### src/rtl/trace_pkg.sv
// Shared definitions for the commit trace unit: stream tags, serializer
// states and record-width helpers.
package trace_pkg;

   localparam logic [1:0] TAG_PC    = 2'd0;
   localparam logic [1:0] TAG_INSTR = 2'd1;
   localparam logic [1:0] TAG_HDR   = 2'd2;
   localparam logic [1:0] TAG_DATA  = 2'd3;

   localparam int DEF_DATA_W = 32;
   localparam int DEF_RIDX_W = 5;

   // A record is {pc, instr, wb_seen, wb_idx, wb_data}
   localparam int REC_W = 3*DEF_DATA_W + DEF_RIDX_W + 1;

   typedef enum logic [2:0] {
      IDLE,
      S_PC,
      S_INSTR,
      S_HDR,
      S_DATA
   } ser_state_t;

   // Record width for non-default parameterisations of the tracer
   function automatic int recWidth(input int dataW, input int ridxW);
      return 3*dataW + ridxW + 1;
   endfunction

endpackage

### src/rtl/trace_fifo.sv
// Record FIFO for the commit tracer. Pointers carry one extra bit so that
// full and empty can be told apart; a push while full is accepted when a
// pop happens in the same cycle. Exposes both the head entry and the entry
// behind it so the serializer can chain records without a bubble.
module trace_fifo
   import trace_pkg::*;
#(
   parameter int WIDTH = REC_W,
   parameter int DEPTH = 16
) (
   input  logic                     i_clk,
   input  logic                     i_reset,
   input  logic                     i_push,
   input  logic [WIDTH-1:0]         i_pushData,
   input  logic                     i_pop,
   output logic [WIDTH-1:0]         o_headData,
   output logic [WIDTH-1:0]         o_nextData,
   output logic                     o_full,
   output logic                     o_empty,
   output logic [$clog2(DEPTH):0]   o_count
);

   localparam int AW = $clog2(DEPTH);
   localparam logic [AW:0]   PTR_ONE = (AW+1)'(1);
   localparam logic [AW-1:0] IDX_ONE = AW'(1);

   logic [WIDTH-1:0] r_mem [DEPTH];
   logic [AW:0]      r_wrPtr;
   logic [AW:0]      r_rdPtr;
   logic             w_pushOk;
   logic             w_popOk;
   logic [AW-1:0]    w_rdIdxNext;

   assign o_count     = r_wrPtr - r_rdPtr;
   assign o_empty     = (r_wrPtr == r_rdPtr);
   assign o_full      = (r_wrPtr[AW] != r_rdPtr[AW]) &&
                        (r_wrPtr[AW-1:0] == r_rdPtr[AW-1:0]);
   assign w_popOk     = i_pop & ~o_empty;
   assign w_pushOk    = i_push & (~o_full | w_popOk);
   assign w_rdIdxNext = r_rdPtr[AW-1:0] + IDX_ONE;
   assign o_headData  = r_mem[r_rdPtr[AW-1:0]];
   assign o_nextData  = r_mem[w_rdIdxNext];

   // Storage array; contents need no reset because the pointers gate reads
   always_ff @(posedge i_clk) begin
      if (w_pushOk) begin
         r_mem[r_wrPtr[AW-1:0]] <= i_pushData;
      end
   end

   // Read and write pointers wrap naturally modulo 2*DEPTH
   always_ff @(posedge i_clk or posedge i_reset) begin
      if (i_reset) begin
         r_wrPtr <= '0;
         r_rdPtr <= '0;
      end else begin
         if (w_pushOk) begin
            r_wrPtr <= r_wrPtr + PTR_ONE;
         end
         if (w_popOk) begin
            r_rdPtr <= r_rdPtr + PTR_ONE;
         end
      end
   end

endmodule

### src/rtl/commit_trace_unit.sv
// Retirement tracer: detects commits on the rising edge of instr_change,
// bundles PC, instruction and the last register writeback into a record,
// buffers it and streams it out as four tagged words (PC, INSTR, HDR, DATA).
// Optional build macro TRACE_PC_FILTER_EN adds filter_lo/filter_hi ports and
// only records commits whose PC lies inside [filter_lo, filter_hi].
module commit_trace_unit
   import trace_pkg::*;
#(
   parameter int DATA_W = 32,
   parameter int RIDX_W = 5,
   parameter int DEPTH  = 16,
   parameter int CNT_W  = 16
) (
   input  logic              clk_in,
   input  logic              reset,
   input  logic              trace_en,
   input  logic              instr_change,
   input  logic [DATA_W-1:0] pc_in,
   input  logic [DATA_W-1:0] instr_in,
   input  logic              rf_we,
   input  logic [RIDX_W-1:0] rf_waddr,
   input  logic [DATA_W-1:0] rf_wdata,
`ifdef TRACE_PC_FILTER_EN
   input  logic [DATA_W-1:0] filter_lo,
   input  logic [DATA_W-1:0] filter_hi,
`endif
   output logic              out_valid,
   input  logic              out_ready,
   output logic [DATA_W-1:0] out_data,
   output logic [1:0]        out_tag,
   output logic              out_last,
   output logic              overflow,
   output logic [CNT_W-1:0]  commit_count,
   output logic [CNT_W-1:0]  drop_count
);

   localparam int REC_W_L = recWidth(DATA_W, RIDX_W);
   localparam int HOLD_W  = REC_W_L - DATA_W;
   localparam int AW      = $clog2(DEPTH);
   localparam int HDR_PAD = DATA_W - 1 - RIDX_W;
   localparam logic [AW:0]      CNT_ONE_REC = (AW+1)'(1);
   localparam logic [CNT_W-1:0] CNT_ONE     = CNT_W'(1);

   // Commit detection and writeback accumulator
   logic              r_icQ;
   logic              r_accSeen;
   logic [RIDX_W-1:0] r_accIdx;
   logic [DATA_W-1:0] r_accData;
   logic              w_commit;
   logic              w_wrValid;
   logic              w_wbSeen;
   logic [RIDX_W-1:0] w_wbIdx;
   logic [DATA_W-1:0] w_wbData;
   logic              w_pcPass;

   // FIFO interface
   logic               w_push;
   logic               w_pop;
   logic               w_drop;
   logic               w_full;
   logic               w_empty;
   logic [AW:0]        w_count;
   logic [REC_W_L-1:0] w_pushRec;
   logic [REC_W_L-1:0] w_headRec;
   logic [REC_W_L-1:0] w_nextFifoRec;
   logic [REC_W_L-1:0] w_nextRec;
   logic               w_nextAvail;

   // Serializer; the PC is presented straight into out_data on load, so the
   // holding register only keeps the remaining fields
   ser_state_t        r_state;
   logic [HOLD_W-1:0] r_hold;
   logic [DATA_W-1:0] w_holdInstr;
   logic              w_holdSeen;
   logic [RIDX_W-1:0] w_holdIdx;
   logic [DATA_W-1:0] w_holdWb;
   logic [DATA_W-1:0] w_hdrWord;
   logic [DATA_W-1:0] w_dataWord;

   assign w_commit  = instr_change & ~r_icQ;
   assign w_wrValid = rf_we & (rf_waddr != '0);

   // A write in the commit cycle itself is folded into the retiring record
   assign w_wbSeen  = w_wrValid | r_accSeen;
   assign w_wbIdx   = w_wrValid ? rf_waddr : r_accIdx;
   assign w_wbData  = w_wrValid ? rf_wdata : r_accData;

`ifdef TRACE_PC_FILTER_EN
   assign w_pcPass = (pc_in >= filter_lo) && (pc_in <= filter_hi);
`else
   assign w_pcPass = 1'b1;
`endif

   assign w_push    = w_commit & trace_en & w_pcPass;
   assign w_pushRec = {pc_in, instr_in, w_wbSeen, w_wbIdx, w_wbData};
   assign w_pop     = (r_state == S_DATA) & out_ready;
   assign w_drop    = w_push & w_full & ~w_pop;

   // When exactly one record remains and it is being popped, a same-cycle
   // push supplies the follow-on record directly so the stream has no gap
   assign w_nextAvail = (w_count > CNT_ONE_REC) ||
                        ((w_count == CNT_ONE_REC) && w_push);
   assign w_nextRec   = (w_count > CNT_ONE_REC) ? w_nextFifoRec : w_pushRec;

   assign w_holdWb    = r_hold[DATA_W-1:0];
   assign w_holdIdx   = r_hold[DATA_W +: RIDX_W];
   assign w_holdSeen  = r_hold[DATA_W+RIDX_W];
   assign w_holdInstr = r_hold[DATA_W+RIDX_W+1 +: DATA_W];
   assign w_hdrWord   = {w_holdSeen, {HDR_PAD{1'b0}}, w_holdIdx};
   assign w_dataWord  = w_holdSeen ? w_holdWb : '0;

   trace_fifo #(
      .WIDTH (REC_W_L),
      .DEPTH (DEPTH)
   ) u_fifo (
      .i_clk      (clk_in),
      .i_reset    (reset),
      .i_push     (w_push),
      .i_pushData (w_pushRec),
      .i_pop      (w_pop),
      .o_headData (w_headRec),
      .o_nextData (w_nextFifoRec),
      .o_full     (w_full),
      .o_empty    (w_empty),
      .o_count    (w_count)
   );

   // One-cycle history of instr_change for rising-edge commit detection
   always_ff @(posedge clk_in or posedge reset) begin
      if (reset) begin
         r_icQ <= 1'b0;
      end else begin
         r_icQ <= instr_change;
      end
   end

   // Last nonzero-index writeback since the previous commit; restarts after each commit
   always_ff @(posedge clk_in or posedge reset) begin
      if (reset) begin
         r_accSeen <= 1'b0;
         r_accIdx  <= '0;
         r_accData <= '0;
      end else if (w_commit) begin
         r_accSeen <= 1'b0;
         r_accIdx  <= '0;
         r_accData <= '0;
      end else if (w_wrValid) begin
         r_accSeen <= 1'b1;
         r_accIdx  <= rf_waddr;
         r_accData <= rf_wdata;
      end
   end

   // Commit counter wraps, drop counter saturates, overflow is sticky until reset
   always_ff @(posedge clk_in or posedge reset) begin
      if (reset) begin
         commit_count <= '0;
         drop_count   <= '0;
         overflow     <= 1'b0;
      end else begin
         if (w_commit) begin
            commit_count <= commit_count + CNT_ONE;
         end
         if (w_drop) begin
            overflow <= 1'b1;
            if (drop_count != '1) begin
               drop_count <= drop_count + CNT_ONE;
            end
         end
      end
   end

   // Serializer: loads the head record, walks PC/INSTR/HDR/DATA on each
   // handshake, pops on the DATA handshake and chains straight into the next record
   always_ff @(posedge clk_in or posedge reset) begin
      if (reset) begin
         r_state   <= IDLE;
         r_hold    <= '0;
         out_valid <= 1'b0;
         out_data  <= '0;
         out_tag   <= TAG_PC;
         out_last  <= 1'b0;
      end else begin
         case (r_state)
            IDLE: begin
               if (!w_empty) begin
                  r_state   <= S_PC;
                  r_hold    <= w_headRec[HOLD_W-1:0];
                  out_valid <= 1'b1;
                  out_data  <= w_headRec[HOLD_W +: DATA_W];
                  out_tag   <= TAG_PC;
                  out_last  <= 1'b0;
               end
            end
            S_PC: begin
               if (out_ready) begin
                  r_state  <= S_INSTR;
                  out_data <= w_holdInstr;
                  out_tag  <= TAG_INSTR;
               end
            end
            S_INSTR: begin
               if (out_ready) begin
                  r_state  <= S_HDR;
                  out_data <= w_hdrWord;
                  out_tag  <= TAG_HDR;
               end
            end
            S_HDR: begin
               if (out_ready) begin
                  r_state  <= S_DATA;
                  out_data <= w_dataWord;
                  out_tag  <= TAG_DATA;
                  out_last <= 1'b1;
               end
            end
            S_DATA: begin
               if (out_ready) begin
                  if (w_nextAvail) begin
                     r_state  <= S_PC;
                     r_hold   <= w_nextRec[HOLD_W-1:0];
                     out_data <= w_nextRec[HOLD_W +: DATA_W];
                     out_tag  <= TAG_PC;
                     out_last <= 1'b0;
                  end else begin
                     r_state   <= IDLE;
                     out_valid <= 1'b0;
                     out_data  <= '0;
                     out_tag   <= TAG_PC;
                     out_last  <= 1'b0;
                  end
               end
            end
            default: begin
               r_state <= IDLE;
            end
         endcase
      end
   end

endmodule

### config.mk
export PLATFORM = asap7
export DESIGN_NAME = commit_trace_unit
export DESIGN_NICKNAME = d
export VERILOG_FILES = /design/src/rtl/trace_pkg.sv /design/src/rtl/trace_fifo.sv /design/src/rtl/commit_trace_unit.sv
export SDC_FILE = /design/constraint.sdc
export NUM_CORES = 2
export LEC_CHECK = 0
export ABC_AREA = 1
export BUFFER_PORTS_ARGS = -buffer_cell BUFx3_ASAP7_75t_R
export CELL_PAD_IN_SITES_DETAIL_PLACEMENT = 0
export CELL_PAD_IN_SITES_GLOBAL_PLACEMENT = 1
export CORE_MARGIN = 1.2
export CORE_UTILIZATION = 47
export CORNER = BC
export CTS_CLUSTER_DIAMETER = 50
export DETAILED_ROUTE_END_ITERATION = 10
export GPL_TIMING_DRIVEN = 0
export HOLD_SLACK_MARGIN = 8.0
export PLACE_DENSITY = 0.85
export SYNTH_ARGS = -nofsm -noshare
export SYNTH_HDL_FRONTEND = slang
export SYNTH_HIERARCHICAL = 1
export SYNTH_MINIMUM_KEEP_SIZE = 0
export SYNTH_SLANG_ARGS = --single-unit
### constraint.sdc
# times in ps, capacitances in fF
create_clock -name clk_in -period 440 [get_ports clk_in]
set_input_delay 88 -clock clk_in [delete_from_list [all_inputs] [get_ports clk_in]]
set_output_delay 88 -clock clk_in [all_outputs]
set_load 2 [all_outputs]
==> qor.txt <==
Status -> complete, but fails checks
Violated checks -> setup timing
WL M4 -> 12300 um
Slew Limit Fails -> 0
Largest area contributor in the netlist -> DFFHQNx1
Most frequent cells in the layout -> 2211 x OAI21x1, 1985 x NAND2x1, 1792 x INVx1, 1641 x NAND3x1, 1632 x DFFHQNx1
Pint -> 19.2 mW
Max_cap viols -> 0
Clock skew -> 14.3 ps
Clock Latency Late Sink -> 106 ps
Total track usage -> 18.8%
CTS tree -> built
DP Cell Count -> 15300
Chip height -> 65.0 um
Max IR drop VDD -> 0.0110 V
Synthesized instance count -> 14300
Post-Syn Area -> 0.00184 mm^2
Setup Crit Path Kind -> reg -> reg
DR top layer -> M7
Crit-path max FO -> 15
First-pass GRT wire length -> 90100 um
Slowest cell on the critical path -> BUFx3
Post-Layout Inst Area -> 0.00195 mm^2
Vias in the first global route -> 117000
Diode count -> 0
Least-Margin Pin Slew -> 155 ps
RR Endpoint -> out_data[10]
M3 wire len -> 31300 um
DRT iter0 DRCs -> 2575
Post-synth top area share -> 25.9%
Seq/Total Area, Yosys -> 29.8%
# rows -> 231
Switching share of power -> 47.2%
RSZ-0062 raised after global routing -> no
CTS clk-pin slew, worst paths -> 16 ps
Main area contributors after synthesis -> DFFHQNx1 26%, NAND3x1 14%, OAI21x1 14%
Die W -> 65.0 um
Critical Path RT -> 523 ps
Period minus WS final -> 452 ps
Logic pwr share -> 55.1%
CP most frequent cell -> BUFx3
HPWL after detailed placement -> 50900 um
Clock power frac -> 17.5%
# DRC -> 0
Yosys Warn Count -> 33
Share of post-route cells with drive strength above 1 -> 20.4%
DR WL/cell -> 4.43 um
Worst R2R Path Depth -> 13
Area Growth Syn to Fin -> 5.93%
Area of the multi-input gates -> 0.00107 mm^2
Via density -> 9.18
Clk buf depth -> 4
Via count -> 143000
Worst hold-check path type -> in -> reg
Final setup violation count -> 5
WHS Path Cells -> 4
Ys async rst share -> 10.5%
PortBufs -> 175
Arr. time, crit path -> 535 ps
Seq pwr share -> 27.5%
DR pass1 iterations -> 6
Crit path launch type -> register
Ys flop type -> DFFHQNx1
Switch Pwr -> 17.1 mW
Sequential cell area -> 548 um^2
Worst hold path endpoint -> u_fifo/r_mem[13][61]
Hold Path Origin -> instr_in[23]
CTS HTree Levels -> 3
Initial Utilization -> 47.2%
Critical R2R Launch -> u_fifo/r_rdPtr[0]
Fin cells -> 15600
FF-to-FF setup slack -> -12 ps
Fillers -> 20100
Final Wtd Congestion -> 0.659
Yosys cell types -> 40
Final Hold Vio Count -> 0
FMAX -> 2210 MHz
Critical path origin -> u_fifo/r_rdPtr[0]
PwrDens -> 18600 mW/mm^2
Post-DP Area -> 0.00189 mm^2
Seq cells post-synth -> 1823
Post-route clock period utilization -> 103%
Syn Area/Cell -> 0.129 um^2
DRT Wirelength -> 69000 um
Post-route ant nets -> 0
Setup ws final -> -12.5 ps
Core box area -> 0.00390 mm^2
Nets -> 14900
Relative slew margins -> 51.5%
Critical Path Max Stage Delay -> 44 ps
Die Area -> 0.00422 mm^2
Nature of the critical path endpoint -> register
Count of clock tree sinks -> 1823
CTS root buf -> BUFx16f
Ports -> 176
WL M2 -> 21300 um
Cts bufs inserted -> 105
Commonest non-fill, non-tap cell in the layout -> OAI21x1
Leakage -> 1240 nW
Total gr overflow -> 0
Crit-path cells -> BUFx3 > NOR2x1 > AND2x2 > XOR2x2 > BUFx4f > BUFx3 > BUFx3 > OAI21x1 > NAND2x1 > NAND2x1 > AND2x2 > OA21x2 > AOI21x1
Largest net degree at the start of global routing -> 59
worst max path at each step:
stage | to | cells after the start
after floorplan | commit_count[0] | 1
after global placement | out_data[7] | 2
after detailed placement | r_hold[24] | 16
after CTS | r_hold[7] | 16
after global routing | r_hold[7] | 15
final | out_data[10] | 13
stage by stage:
| step | util (%) | hold slack [ps] | setup TNS (ps) | total power, mW | setup WS [ps] |
|---|---|---|---|---|---|
| after detailed placement | 48.3 | 37.1 | -3476 | 29.5 | -54.0 |
| after CTS | 50.0 | 8.10 | 0 | 35.7 | 0.565 |
| after floorplan | - | 36.0 | 0 | 24.7 | 10.7 |
| after global routing | 50.0 | 20.8 | 0 | 36.7 | 1.77 |
| final | 50.0 | 28.6 | -15.8 | 36.3 | -12.5 |
| after global placement | 48.3 | 37.0 | -27774 | 29.4 | -190 |
cells by family after synthesis:
logic type / synth area share [%]
adder cells (fa/ha/maj): 0.0293
buffers and inverters: 12.0
other: 0.00475
XOR/XNOR: 0.305
flip-flops: 29.8
AO/OA/AOI/OAI: 32.0
AND/OR/NAND/NOR: 25.8
power groups by stage:
stage	Sequential [mW]	Clock, mW	Combinational, mW
2_1_floorplan	10.1	0	14.6
3_3_place_gp	10.2	0	19.3
3_5_place_dp	10.2	0	19.3
4_1_cts	9.98	6.31	19.4
5_1_grt	10.0	6.48	20.2
6_report	9.97	6.35	20.0
area by class of cell:
cell class / count / share of cell area, %
flip-flops and latches: 1823 / 28.1
repair buffers: 251 / 1.11
plain buffers: 1533 / 7.28
multi-input cells: 9090 / 55.0
inverters: 1800 / 4.05
tie cells: 191 / 0.428
clock inverters: 39 / 0.197
clock buffers: 151 / 2.83
well taps: 695 / 1.04
timing repair:
action,in CTS,in global routing
endpoints found under the setup margin,103,56
pin swaps,0,0
gates resized for setup,12,1
hold buffers,73,0
gates cloned,0,0
hold endpoints to repair,160,0
setup buffers,0,0
sequential cells by signal, indices dropped and copies added, names as in the netlist:
register        cells
u_fifo/r_wrPtr      5
drop_count         16
r_hold             70
r_state             3
out_last            1
out_valid           1
r_accSeen           1
out_data           32
overflow            1
r_accData          32
u_fifo/r_mem     1632
out_tag             2
r_icQ               1
commit_count       16
u_fifo/r_rdPtr      5
r_accIdx            5
cells in the mapped netlist (5+ instances only):
cell and n:
BUFx6f 35, XOR2x2 28, NAND2x1 1985, BUFx2 1001
BUFx5 34, AOI22x1 20, DFFASRHQNx1 191, NOR2x1 229
OAI21x1 2211, NOR3x1 7, NAND3x1 1641, BUFx4 133
BUFx4f 43, AND3x1 52, BUFx12f 91, BUFx3 198
XNOR2x2 7, INVx1 1794, DFFHQNx1 1632, OA21x2 868
AO22x1 1579, AND2x2 127, AOI21x1 88, AOI211x1 22
AO21x1 196, NAND2x2 5, INVx2 5
layer usage:
| layer | up-vias | global-route usage (%) |
|---|---|---|
| M3 | 12700 | 36.3 |
| M2 | 79900 | 39.1 |
| M6 | 14 | 0.377 |
| M1 | 48700 | - |
| M4 | 1528 | 10.5 |
| M7 | - | 0.117 |
| M5 | 109 | 6.28 |
critical path, delay by kind of cell (launching register included):
family	cells	cell delay, ps
flops	1	40
xor+xnor	1	30
simple gates	5	119
buf+inv	4	142
compound gates	3	44
No activity file was read; power rests on OpenSTA's default activity.
